<file path="src/rtl/alu_issue_controller.sv">
// ALU issue front end: decodes RV32I ALU instructions, queues them, and
// drives the ALU one operation at a time with an in-order stalling writeback.
//
// state | meaning
// IDLE  | nothing in flight; waiting for a queued instruction
// EXEC  | ALU enabled for one cycle with the issued operands
// HOLD  | result presented on writeback until the consumer takes it
module alu_issue_controller #(
    parameter int DEPTH = 4,
    parameter int CNT_W = $clog2(DEPTH) + 1
) (
    input  logic             clk,
    input  logic             reset,
    input  logic             instValid,
    output logic             instReady,
    input  logic [31:0]      instWord,
    input  logic [31:0]      rs1Data,
    input  logic [31:0]      rs2Data,
    output logic [31:0]      aluOperandA,
    output logic [31:0]      aluOperandB,
    output logic [3:0]       aluOp,
    output logic             aluEnable,
    input  logic [31:0]      aluResult,
    input  logic             aluZero,
    output logic             wbValid,
    input  logic             wbReady,
    output logic [4:0]       wbRd,
    output logic [31:0]      wbData,
    output logic             wbZero,
    output logic             illegalInst,
    output logic [CNT_W-1:0] queueCount
);

    localparam int PTR_W = (DEPTH > 1) ? $clog2(DEPTH) : 1;

    localparam logic [3:0] OP_ADD  = 4'd0;
    localparam logic [3:0] OP_SUB  = 4'd1;
    localparam logic [3:0] OP_AND  = 4'd2;
    localparam logic [3:0] OP_OR   = 4'd3;
    localparam logic [3:0] OP_XOR  = 4'd4;
    localparam logic [3:0] OP_SLT  = 4'd5;
    localparam logic [3:0] OP_SLTU = 4'd6;
    localparam logic [3:0] OP_SLL  = 4'd7;
    localparam logic [3:0] OP_SRL  = 4'd8;
    localparam logic [3:0] OP_SRA  = 4'd9;

    typedef enum logic [1:0] {IDLE, EXEC, HOLD} state_t;

    state_t state, next_state;

    logic [6:0]  opcode;
    logic [2:0]  funct3;
    logic [6:0]  funct7;
    logic [31:0] imm_i;
    logic [31:0] shamt_b;
    logic        dec_legal;
    logic [3:0]  dec_op;
    logic [31:0] dec_b;
    logic        inst_unused;

    logic        accept;
    logic        push;
    logic        pop;
    logic        fifo_empty;

    logic [3:0]       op_mem [DEPTH];
    logic [31:0]      a_mem  [DEPTH];
    logic [31:0]      b_mem  [DEPTH];
    logic [4:0]       rd_mem [DEPTH];
    logic [PTR_W-1:0] wr_ptr;
    logic [PTR_W-1:0] rd_ptr;
    logic [4:0]       issue_rd;

    assign opcode      = instWord[6:0];
    assign funct3      = instWord[14:12];
    assign funct7      = instWord[31:25];
    assign imm_i       = {{20{instWord[31]}}, instWord[31:20]};
    assign shamt_b     = {27'b0, instWord[24:20]};
    // rs1 field is resolved upstream; rs1Data carries its value
    assign inst_unused = ^instWord[19:15];

    // Decode the offered instruction into ALU op, operand B and legality
    always_comb begin
        dec_legal = 1'b0;
        dec_op    = OP_ADD;
        dec_b     = rs2Data;
        if (opcode == 7'b0110011) begin
            case (funct3)
                3'b000: begin
                    if (funct7 == 7'h00) begin
                        dec_legal = 1'b1;
                        dec_op    = OP_ADD;
                    end else if (funct7 == 7'h20) begin
                        dec_legal = 1'b1;
                        dec_op    = OP_SUB;
                    end
                end
                3'b001: begin dec_legal = (funct7 == 7'h00); dec_op = OP_SLL;  end
                3'b010: begin dec_legal = (funct7 == 7'h00); dec_op = OP_SLT;  end
                3'b011: begin dec_legal = (funct7 == 7'h00); dec_op = OP_SLTU; end
                3'b100: begin dec_legal = (funct7 == 7'h00); dec_op = OP_XOR;  end
                3'b101: begin
                    if (funct7 == 7'h00) begin
                        dec_legal = 1'b1;
                        dec_op    = OP_SRL;
                    end else if (funct7 == 7'h20) begin
                        dec_legal = 1'b1;
                        dec_op    = OP_SRA;
                    end
                end
                3'b110: begin dec_legal = (funct7 == 7'h00); dec_op = OP_OR;   end
                3'b111: begin dec_legal = (funct7 == 7'h00); dec_op = OP_AND;  end
            endcase
        end else if (opcode == 7'b0010011) begin
            dec_b = imm_i;
            case (funct3)
                3'b000: begin dec_legal = 1'b1; dec_op = OP_ADD;  end
                3'b010: begin dec_legal = 1'b1; dec_op = OP_SLT;  end
                3'b011: begin dec_legal = 1'b1; dec_op = OP_SLTU; end
                3'b100: begin dec_legal = 1'b1; dec_op = OP_XOR;  end
                3'b110: begin dec_legal = 1'b1; dec_op = OP_OR;   end
                3'b111: begin dec_legal = 1'b1; dec_op = OP_AND;  end
                3'b001: begin
                    dec_b     = shamt_b;
                    dec_legal = (funct7 == 7'h00);
                    dec_op    = OP_SLL;
                end
                3'b101: begin
                    dec_b = shamt_b;
                    if (funct7 == 7'h00) begin
                        dec_legal = 1'b1;
                        dec_op    = OP_SRL;
                    end else if (funct7 == 7'h20) begin
                        dec_legal = 1'b1;
                        dec_op    = OP_SRA;
                    end
                end
            endcase
        end
    end

    assign instReady  = (queueCount < CNT_W'(DEPTH));
    assign fifo_empty = (queueCount == '0);
    assign accept     = instValid && instReady;
    assign push       = accept && dec_legal;

    // Queue storage; contents are don't-care until counted as valid
    always_ff @(posedge clk) begin
        if (push) begin
            op_mem[wr_ptr] <= dec_op;
            a_mem[wr_ptr]  <= rs1Data;
            b_mem[wr_ptr]  <= dec_b;
            rd_mem[wr_ptr] <= instWord[11:7];
        end
    end

    // Queue pointers and occupancy; pointers wrap naturally at DEPTH
    always_ff @(posedge clk or negedge reset) begin
        if (!reset) begin
            wr_ptr     <= '0;
            rd_ptr     <= '0;
            queueCount <= '0;
        end else begin
            if (push) wr_ptr <= wr_ptr + PTR_W'(1);
            if (pop)  rd_ptr <= rd_ptr + PTR_W'(1);
            queueCount <= queueCount + CNT_W'(push) - CNT_W'(pop);
        end
    end

    // Illegal pulse follows the accepting edge only
    always_ff @(posedge clk or negedge reset) begin
        if (!reset) illegalInst <= 1'b0;
        else        illegalInst <= accept && !dec_legal;
    end

    // FSM state register
    always_ff @(posedge clk or negedge reset) begin
        if (!reset) state <= IDLE;
        else        state <= next_state;
    end

    // FSM next state and queue pop
    always_comb begin
        next_state = state;
        pop        = 1'b0;
        case (state)
            IDLE: begin
                if (!fifo_empty) begin
                    pop        = 1'b1;
                    next_state = EXEC;
                end
            end
            EXEC: next_state = HOLD;
            HOLD: begin
                if (wbReady) begin
                    if (!fifo_empty) begin
                        pop        = 1'b1;
                        next_state = EXEC;
                    end else begin
                        next_state = IDLE;
                    end
                end
            end
            default: next_state = IDLE;
        endcase
    end

    assign aluEnable = (state == EXEC);
    assign wbValid   = (state == HOLD);

    // Issue registers hold the last popped entry so the ALU inputs stay put
    always_ff @(posedge clk or negedge reset) begin
        if (!reset) begin
            aluOp       <= OP_ADD;
            aluOperandA <= '0;
            aluOperandB <= '0;
            issue_rd    <= '0;
        end else if (pop) begin
            aluOp       <= op_mem[rd_ptr];
            aluOperandA <= a_mem[rd_ptr];
            aluOperandB <= b_mem[rd_ptr];
            issue_rd    <= rd_mem[rd_ptr];
        end
    end

    // Writeback capture at the end of the single EXEC cycle
    always_ff @(posedge clk or negedge reset) begin
        if (!reset) begin
            wbRd   <= '0;
            wbData <= '0;
            wbZero <= 1'b0;
        end else if (state == EXEC) begin
            wbRd   <= issue_rd;
            wbData <= aluResult;
            wbZero <= aluZero;
        end
    end

endmodule

</file>
<file path="config.mk">
export PLATFORM = ihp-sg13g2
export DESIGN_NAME = alu_issue_controller
export DESIGN_NICKNAME = d
export VERILOG_FILES = /design/src/rtl/alu_issue_controller.sv
export SDC_FILE = /design/constraint.sdc
export NUM_CORES = 1
export LEC_CHECK = 0
export BUFFER_PORTS_ARGS = -buffer_cell sg13g2_buf_4
export CAP_MARGIN = 25
export CORE_ASPECT_RATIO = 0.75
export CORE_MARGIN = 24
export CORE_UTILIZATION = 35
export DETAILED_ROUTE_END_ITERATION = 8
export PLACE_DENSITY = 0.63
export SKIP_CTS_REPAIR_TIMING = 1
export SYNTH_ARGS = -nofsm -noshare
export SYNTH_HDL_FRONTEND = slang
export SYNTH_SLANG_ARGS = --single-unit
export TNS_END_PERCENT = 20
</file>
<file path="constraint.sdc">
create_clock -name clk -period 1.25 [get_ports clk]
set_clock_uncertainty 0.1 [all_clocks]
set_input_delay 0 -clock clk [delete_from_list [all_inputs] [get_ports clk]]
set_output_delay 0 -clock clk [all_outputs]
set_load 0.02 [all_outputs]
</file>
* After elaboration in Yosys (flattened, before gate mapping)
Memory sizes are Yosys's and may differ from the RTL's. A register that Yosys moved wholly into a read port is not among the register bits.
Cells that the tools add are included.
** Word-level totals
- Bits in registers :: 48
- Bits in writable memories :: 292
- Input bits :: 133
- Output and inout bits :: 113
- Word-level logic and storage cells :: 74
- Memories :: 4
** Cells by class
- Add/sub/neg operators :: 4
- Order comparisons :: 1
- Equal/unequal tests :: 14
- Multiplexer cells :: 26
- Reductions and logical operators :: 17
** Memory list
- a_mem :: words 4, bits a word 32, read ports 1, clocked after memory_dff 1, wr ports 1, RTL line 67 : logic [31:0] a_mem [DEPTH];
- b_mem :: words 4, bits a word 32, read ports 1, clocked after memory_dff 1, wr ports 1, RTL line 68 : logic [31:0] b_mem [DEPTH];
- rd_mem :: words 4, bits a word 5, read ports 1, clocked after memory_dff 1, wr ports 1, RTL line 69 : logic [4:0] rd_mem [DEPTH];
- op_mem :: words 4, bits a word 4, read ports 1, clocked after memory_dff 1, wr ports 1, RTL line 66 : logic [3:0] op_mem [DEPTH];
** Operators with widths (count)
- 2-to-1 mux 32 bit :: 3
- case mux 4 bit (8 select lines) :: 2
- 2-to-1 mux 4 bit :: 4
- == test 7 x 6 -> 1 bit (second input constant) :: 2
- == test 3 bit (second input constant) :: 4
- OR reduction 6 bit :: 2
- 2-to-1 mux 1 bit :: 11
- == test 7 x 5 -> 1 bit (second input constant) :: 1
- zero test 7 bit :: 1
- == test 3 x 2 -> 1 bit (second input constant) :: 2
- zero test 3 bit :: 2
- case mux 2 bit (3 select lines) :: 1
- zero test 1 bit :: 5
- adder 2 x 1 -> 2 bit (second input constant) :: 2
- 2-to-1 mux 2 bit :: 2
- case mux 1 bit (2 select lines) :: 2
- OR reduction 2 bit :: 2
- adder 3 x 1 -> 3 bit :: 1
- == test 3 x 1 -> 1 bit (second input constant) :: 1
- logical AND 1 bit :: 3
- < comparator 3 bit (second input constant) :: 1
- case mux 1 bit (3 select lines) :: 1
- subtractor 3 x 1 -> 3 bit :: 1
- == test 2 x 1 -> 1 bit (second input constant) :: 1
- other kinds (5) :: 5

* Depth between registers and ports, before layout
Gate-level depths: netlist (run 1).
- Word-level depth :: 9
- Depth in mapped cells :: 9
- Depth with buffers taken out :: 5

* Worst setup path after synthesis (run 1)
OpenSTA, ideal clock, no wires.
- Path type :: register to register
- Start :: register rd_ptr[0]
- End :: register aluOperandA[10], read port of a_mem
- Setup time :: 0.122 ns
- Data arrival time :: 1.173 ns
- Required time :: 1.028 ns
- Setup slack :: -0.145 ns
- Stages on the path, launching flop included :: 6
- Path buffers :: 3
- Period minus slack after synthesis :: 1.395 ns
- Cell sequence :: dfrbpq_1 > buf_1 > buf_2 > buf_1 > mux4_1 > mux2_1
** RTL lines
- start: declaration :: RTL line 71 : logic [PTR_W-1:0] rd_ptr;
- start signal: assignment :: RTL line 165 : if (pop) rd_ptr <= rd_ptr + PTR_W'(1);
- end: declaration :: RTL line 19 : output logic [31:0] aluOperandA,

* Worst setup path after layout (run 1)
- Start :: register queueCount[2]
- End :: memory a_mem[2][10]
** On the way
- Word-level cells in the longest chain between the ends :: 5
** Ends and longest elaborated chain
- start: declaration :: RTL line 31 : output logic [CNT_W-1:0] queueCount
- start signal: assignment :: RTL line 166 : queueCount <= queueCount + CNT_W'(push) - CNT_W'(pop);
- < comparator 3 bit :: RTL line 142 : assign instReady = (queueCount < CNT_W'(DEPTH));
- logical AND 1 bit :: RTL line 144 : assign accept = instValid && instReady;
- logical AND 1 bit :: RTL line 145 : assign push = accept && dec_legal;
- 2-to-1 mux 1 bit :: RTL line 149 : if (push) begin
- 2-to-1 mux 1 bit (not written as such) :: RTL line 151 : a_mem[wr_ptr] <= rs1Data;
- end: declaration :: RTL line 67
No other way between the ends.

==> results.tsv, run 1 <==
stage	metric	value	unit
status	status	complete, but fails checks	
status	violations	setup timing	
worst_setup_path	path_buf_inv	4	
timing	worst_pin_slew	0.260	ns
min_path	hold_path_end	b_mem[1][10]$_DFFE_PP_	
synthesis	netlist_area	32600	um^2
routing	dr.pass1.iters	4	
global_routing	grt.overflow.total	0	
routing	dr.first_iter.drc_count	352	
worst_setup_path	worstReg2RegEnd	a_mem[2][10]$_DFFE_PP_	
min_path	min_from	rs2Data[10]	
finish	layout-drive-gt1-share	0.273	
worst_setup_path	crit_type	reg2reg	
global_routing	grt.total_usage	0.0652	
routing	finalWirelength	64200	um
power	cellPowerDensity	883	nW/um^2
worst_setup_path	critPathSlowestCell	dfrbpq_2	
synthesis	synthCells	1079	
global_routing	grt_first_pass_wirelength	93900	um
synthesis	synth_compound_area_frac	0.0127	
worst_setup_path	worstPathArrival	1.52	ns
synthesis	synth.area.top_cells	dfrbpq_1 62%, mux2_1 19%, mux4_1 8.5%	
min_path	whs_path_depth	5	
synthesis	synth_comb_area_leader	multiplexers	
die	io_pins	246	
worst_setup_path	path_max_fanout	7	
routing	drc	0	
power	power.total	40300	uW
synthesis	avgSynthCellArea	30.3	um^2
placement	port_buffers	240	
worst_setup_path	crit_family	buffers and inverters	
placement	dpl.cell_count	1732	
clock_tree	htreeDepth	3	
worst_setup_path	reg2reg_depth	9	
synthesis	yosysUniqueCellTypes	30	
synthesis	yosysSeqAreaShare	0.620	
die	die_w	401	um
die	rows	69	
routing	vias	10677	
routing	vias_per_cell	5.56	
finish	area_growth	39.9	%
global_routing	top_usage_layer	Metal2	
finish	nets	2049	
routing	ant_nets	0	
worst_setup_path	cp-end-kind	register	
routing	wire_per_inst	33.5	um
timing	maxSlewViolCount	0	
die	die_y	312	um
finish	instances_no_fill	1919	
timing	finalCritPeriodShare	1.16	
power	p_leak	3.33	uW
timing	drv_fanout	0	
finish	fin_util	0.497	
timing	rsz0062_at_grt	yes	
timing	post-route-min-period	1.44	ns
power	power.switching	7470	uW
synthesis	synthSimpleGateAreaFrac	0.0166	
synthesis	synth_top_area_frac	0.620	
synthesis	ys_warn_count	1	
placement	routabilityCongestion	0.521	
timing	setup_viol	341	
die	die-area	125000	um^2
worst_setup_path	rr_startpoint	queueCount[2]$_DFF_PN0_	
power	seqPwrFrac	0.489	
placement	hpwl	48900	um
clock_tree	clk_latency	0.29	ns
synthesis	synth_xor_area_frac	0.00267	
clock_tree	cts_sinks	413	
worst_setup_path	slowest_delay	0.19	ns
min_path	hp-class	in2reg	
power	comb_power_share	0.224	
global_routing	metal2_usage	0.154	
synthesis	yosys-mux-area-fraction	0.316	
synthesis	synth_flop_cell	dfrbpq_1	
clock_tree	cts_root_buf	buf_16	
global_routing	gr-usage-metal3	0.111	
global_routing	grt_max_degree	9	
timing	slew_headroom	0.896	
worst_setup_path	reg2reg_slack	-0.19	ns
run	cap_violations	0	
synthesis	synthMostInstantiatedCell	dfrbpq_1	
placement	dpl_worst_slack	-0.318	ns
power	pwr-share-clk	0.287	
timing	setup_ws	-0.195	ns
finish	diodes	0	
worst_setup_path	crit_chain	nor2b_2 -> nand4_1 -> nor4_2 -> buf_2 -> nand3b_1 -> buf_4 -> buf_16 -> buf_1 -> mux2_2	
clock_tree	cts_buffer_depth	3	
global_routing	grt_pass1_vias	11882	
synthesis	ys_ff_latch	413	
global_routing	use_metal4	0	
synthesis	synth.largest_area_cell	dfrbpq_1	
power	ir_drop	22.7	mV
clock_tree	clkTransAtPathRegs	0.03	ns
die	initial_core_util	0.355	
clock_tree	cts_buffers	61	
power	switching_share	0.185	
worst_setup_path	cp.required	1.32	ns
synthesis	synth_common_cells	413 x dfrbpq_1, 336 x mux2_1, 73 x mux4_1, 72 x mux2_2, 33 x buf_1	
timing	fmax	692	MHz
power	internal-power	32800	uW
die	core	91900	um^2
timing	hold_viol_final	0	
clock_tree	cts_tree	done	
die	n_tap_cell	0	
global_routing	antenna_found_initial	0	
worst_setup_path	cp-start-kind	register	
[routing by layer]
| layer | wire length, um | part of all wire |
|---|---|---|
| Metal3 | 28800 | 0.45 |
| Metal5 | 0 | 0 |
| Metal4 | 299 | 0.0047 |
| Metal2 | 35100 | 0.55 |
[tightest hold or removal path, delay by kind of cell]
kind	cells	cell delay (ns)
buffers and inverters	2	0.17
muxes	1	0.11
AOI/OAI and AO/OA	1	0.06
and+or+nand+nor	1	0.03
[worst max path at each step]
stage | slack (ns) | endpoint | depth (start not counted) | from
global route | -0.31 | b_mem[2][16]$_DFFE_PP_ | 9 | queueCount[2]$_DFF_PN0_
global placement | -0.31 | rd_mem[3][0]$_DFFE_PP_ | 8 | queueCount[2]$_DFF_PN0_
CTS | -0.33 | op_mem[3][0]$_DFFE_PP_ | 8 | queueCount[2]$_DFF_PN0_
floorplan | -0.11 | b_mem[2][10]$_DFFE_PP_ | 8 | queueCount[2]$_DFF_PN0_
finish | -0.19 | a_mem[2][10]$_DFFE_PP_ | 9 | queueCount[2]$_DFF_PN0_
detailed placement | -0.32 | op_mem[3][0]$_DFFE_PP_ | 8 | queueCount[2]$_DFF_PN0_
[flip-flops by register name, summed over array words and instances, names as in the netlist]
name and count:
wr_ptr 2, rd_ptr 2, issue_rd 5, rd_mem 20, aluOp 4, op_mem 16, a_mem 128, b_mem 128
aluOperandA 32, wbRd 5, wbZero 1, illegalInst 1, aluOperandB 32, state 2, wbData 32, queueCount 3
[per-stage QoR]
step                      TNS [ns]  hold WS (ns)  cell area, um^2
after CTS                   -74.60        -0.276            42800
after global routing        -79.63        0.0244            45700
after global placement      -81.24        0.0951            39800
after floorplan             -20.33      -0.00299            34800
after detailed placement    -74.61        0.0953            39800
final                       -44.98        0.0227            45700
[area by class of cell]
cell class / count / area [um^2]
inverters: 6 / 32.7
flip-flops and latches: 413 / 20200
clock buffers: 66 / 2970
fillers: 4742 / 46200
tie cells: 292 / 2120
repair buffers: 558 / 8940
multi-input cells: 584 / 11400
[cell families (layout without fill, tap and decap cells)]
| logic type | after synthesis | after routing |
|---|---|---|
| muxes | 481 | 481 |
| other | 1 | 292 |
| and+or+nand+nor | 61 | 61 |
| AOI/OAI and AO/OA | 36 | 36 |
| DFF | 413 | 413 |
| buffers and inverters | 81 | 630 |
| xor gates and xnor gates | 6 | 6 |
[cell usage in the layout, fill, tap and decap left out]
cell type | netlist | layout
dlygate4sd3_1 | 0 | 111
mux4_1 | 73 | 73
a21o_1 | 22 | 22
nor3_1 | 3 | 3
nor4_2 | 2 | 2
dfrbpq_1 | 413 | 411
mux2_1 | 336 | 336
nor2b_1 | 6 | 4
buf_16 | 0 | 93
buf_4 | 11 | 265
xnor2_1 | 3 | 3
o21ai_1 | 10 | 10
mux2_2 | 72 | 72
dfrbpq_2 | 0 | 2
and2_1 | 2 | 2
xor2_1 | 3 | 3
nand2_2 | 0 | 1
and3_1 | 1 | 1
nor4_1 | 2 | 2
tiehi | 1 | 292
nand2b_1 | 3 | 3
nand3_1 | 4 | 4
a21oi_1 | 2 | 2
a22oi_1 | 1 | 1
buf_1 | 33 | 68
buf_8 | 23 | 52
a221oi_1 | 1 | 1
nand4_1 | 2 | 2
or2_1 | 1 | 1
buf_2 | 8 | 35
nand2_1 | 22 | 21
inv_1 | 6 | 6
nor2b_2 | 0 | 2
nor2_1 | 10 | 10
nand3b_1 | 3 | 3
[power groups by stage]
stage | Combinational, uW | Sequential (uW) | Clock (uW)
after floorplan | 5260 | 20200 | 0
after global placement | 8870 | 19800 | 0
after detailed placement | 8900 | 19900 | 0
after CTS | 8920 | 19700 | 11700
after global routing | 9580 | 19800 | 12200
final | 9040 | 19700 | 11600
(Power assumes the default switching activity.)
==> run 2: changes to the inputs <==
--- a/config.mk
+++ b/config.mk
@@ -7,11 +7,13 @@
 export LEC_CHECK = 0
 export BUFFER_PORTS_ARGS = -buffer_cell sg13g2_buf_4
 export CAP_MARGIN = 25
+export CELL_PAD_IN_SITES_DETAIL_PLACEMENT = 2
+export CELL_PAD_IN_SITES_GLOBAL_PLACEMENT = 2
 export CORE_ASPECT_RATIO = 0.75
 export CORE_MARGIN = 24
 export CORE_UTILIZATION = 35
 export DETAILED_ROUTE_END_ITERATION = 8
-export PLACE_DENSITY = 0.63
+export PLACE_DENSITY = 0.77
 export SKIP_CTS_REPAIR_TIMING = 1
 export SYNTH_ARGS = -nofsm -noshare
 export SYNTH_HDL_FRONTEND = slang
==> run 2 against run 1 <==
Compared with the run above: critical path depth rose by 2; critical path type is now in2reg; first-iteration DRC count rose by 4.3%; cell count fell by 1.3%; sequential share of layout area rose by 0.57 points; combinational power rose by 1%; sequential power barely moved; utilization fell by 0.63 points; clock power barely moved; sequential cell count did not move; via count rose by 2.1%; wire length rose by 10%; largest cell class unchanged; worst hold slack improved by 0.0071 ns; largest power group unchanged; the flow still finishes with violations (setup timing).
==> results.tsv, run 2 (same netlist as run 1, synthesis figures left out) <==
stage	metric	value	unit	change
status	status	complete, but fails checks		unchanged
status	violations	setup timing		unchanged
routing	dr.pass1.iters	4		unchanged
timing	worst_pin_slew	0.325	ns	was 0.260 ns
clock_tree	htreeDepth	3		unchanged
clock_tree	cts_sinks	413		unchanged
clock_tree	clk_latency	0.29	ns	about the same
timing	post-route-min-period	1.51	ns	was 1.44 ns
placement	dpl_cell_area	39700	um^2	was 39800 um^2
placement	routabilityCongestion	0.525		was 0.521
clock_tree	clkTransAtPathRegs	0.02	ns	was 0.03 ns
worst_setup_path	worstPathArrival	1.58	ns	was 1.52 ns
timing	slew_headroom	0.870		was 0.896
finish	fillers	5043		was 4742
timing	rsz0062_at_grt	yes		unchanged
finish	nets	2024		was 2049
global_routing	antenna_found_initial	0		unchanged
die	die_y	312	um	unchanged
finish	area.sequential	20200	um^2	about the same
power	cellPowerDensity	898	nW/um^2	was 883 nW/um^2
routing	wl_metal4	146	um	was 299 um
timing	hold_viol_final	0		unchanged
finish	diodes	0		unchanged
timing	maxSlewViolCount	0		unchanged
run	cap_violations	0		unchanged
placement	hpwl	52600	um	was 48900 um
global_routing	grt.total_usage	0.0702		was 0.0652
finish	layout_commonest_cell	dfrbpq_1		unchanged
clock_tree	cts_tree	done		unchanged
global_routing	grt_first_pass_wirelength	101000	um	was 93900 um
die	io_pins	246		unchanged
power	ir_drop	20.8	mV	was 22.7 mV
finish	stdcell_area	45100	um^2	was 45700 um^2
global_routing	grt.overflow.total	0		unchanged
timing	fmax	662	MHz	was 692 MHz
die	die_w	401	um	unchanged
worst_setup_path	cp-start-kind	input port		was register
die	initial_core_util	0.355		unchanged
placement	port_buffers	240		unchanged
min_path	hp-class	in2reg		unchanged
clock_tree	cts_root_buf	buf_16		unchanged
routing	ant_nets	0		unchanged
worst_setup_path	cp-end-kind	register		unchanged
die	core	91900	um^2	unchanged
timing	setup_viol	347		was 341
clock_tree	cts_buffer_depth	3		unchanged
power	p_leak	3.32	uW	was 3.33 uW
global_routing	grt_pass1_vias	12421		was 11882
power	power.total	40500	uW	was 40300 uW
routing	wl_metal2	41100	um	was 35100 um
die	rows	69		unchanged
worst_setup_path	path_max_fanout	8		was 7
die	die-area	125000	um^2	unchanged
finish	reg_top3	a_mem (128), b_mem (128)		unchanged
worst_setup_path	crit_type	in2reg		was reg2reg
timing	finalCritPeriodShare	1.21		was 1.16
routing	finalWirelength	70900	um	was 64200 um
finish	multi_input_area	11400	um^2	about the same
routing	wire_per_inst	37.4	um	was 33.5 um
timing	setup_ws	-0.259	ns	was -0.195 ns
finish	area_growth	38.1	%	was 39.9%
finish	layout-drive-gt1-share	0.276		was 0.273
clock_tree	cts_buffers	61		unchanged
die	n_tap_cell	0		unchanged
routing	drc	0		unchanged
routing	vias_per_cell	5.76		was 5.56
routing	wl_metal3	29700	um	was 28800 um
timing	drv_fanout	0		unchanged
routing	vias	10904		was 10677
finish	mostFrequentLayoutCells	412 x dfrbpq_1, 336 x mux2_1, 292 x tiehi		was 411 x dfrbpq_1, 336 x mux2_1, 292 x tiehi
global_routing	grt_max_degree	9		unchanged
routing	dr.first_iter.drc_count	367		was 352
worst_setup_path	cp.required	1.32	ns	about the same
## run 2: routing by layer
metal / part of all wire / GRT usage
Metal4: 0.0021 / 0
Metal5: 0 / 0
Metal2: 0.58 / 0.174
Metal3: 0.42 / 0.112
## run 2: through the flow
| step | hold WS (ns) | std cells | setup slack, ns | TNS (ns) | util |
|---|---|---|---|---|---|
| floorplan | -0.00299 | 1370 | -0.111 | -20.33 | - |
| global placement | 0.0963 | 1722 | -0.407 | -86.02 | 0.432 |
| detailed placement | 0.0978 | 1722 | -0.412 | -94.62 | 0.432 |
| CTS | -0.251 | 1788 | -0.421 | -95.78 | 0.464 |
| global route | 0.00290 | 1894 | -0.346 | -93.35 | 0.491 |
| finish | 0.0298 | 1894 | -0.259 | -67.54 | 0.491 |
## run 2: critical path, cell delays in order
cell and delay (ns):
buf_4 0.06, dlygate4sd3_1 0.38, nor2b_2 0.13, nand4_1 0.11
nor4_2 0.17, buf_2 0.15, nand3b_1 0.11, buf_4 0.12
buf_16 0.09, buf_8 0.09, mux2_2 0.14
## run 2: where the power goes
part | total (uW) | internal (uW) | switching (uW)
logic | 9150 | 5870 | 3270
registers | 19700 | 19300 | 398
clock network | 11600 | 7610 | 4020
## run 2: final timing paths
kind	start	endpoint	slack, ns	cells past startpoint
worst max-delay path	instValid	b_mem[2][27]$_DFFE_PP_	-0.26	11
min in group asynchronous	reset	aluOperandB[1]$_DFFE_PN0P_	0.38	3
max in group asynchronous	reset	wbData[10]$_DFFE_PN0P_	0.33	4
worst max register to register	queueCount[2]$_DFF_PN0_	b_mem[2][27]$_DFFE_PP_	-0.22	9
worst min-delay path	rs2Data[8]	b_mem[1][8]$_DFFE_PP_	0.03	4
worst min register to register	b_mem[1][31]$_DFFE_PP_	b_mem[1][31]$_DFFE_PP_	0.22	1
## run 2: cell type report
cell class | count | share of cell area
Multi-Input combinational cell | 584 | 0.252
Inverter | 6 | 0.000724
Timing Repair Buffer | 533 | 0.185
Tie cell | 292 | 0.0470
Sequential cell | 413 | 0.449
Clock buffer | 66 | 0.0659
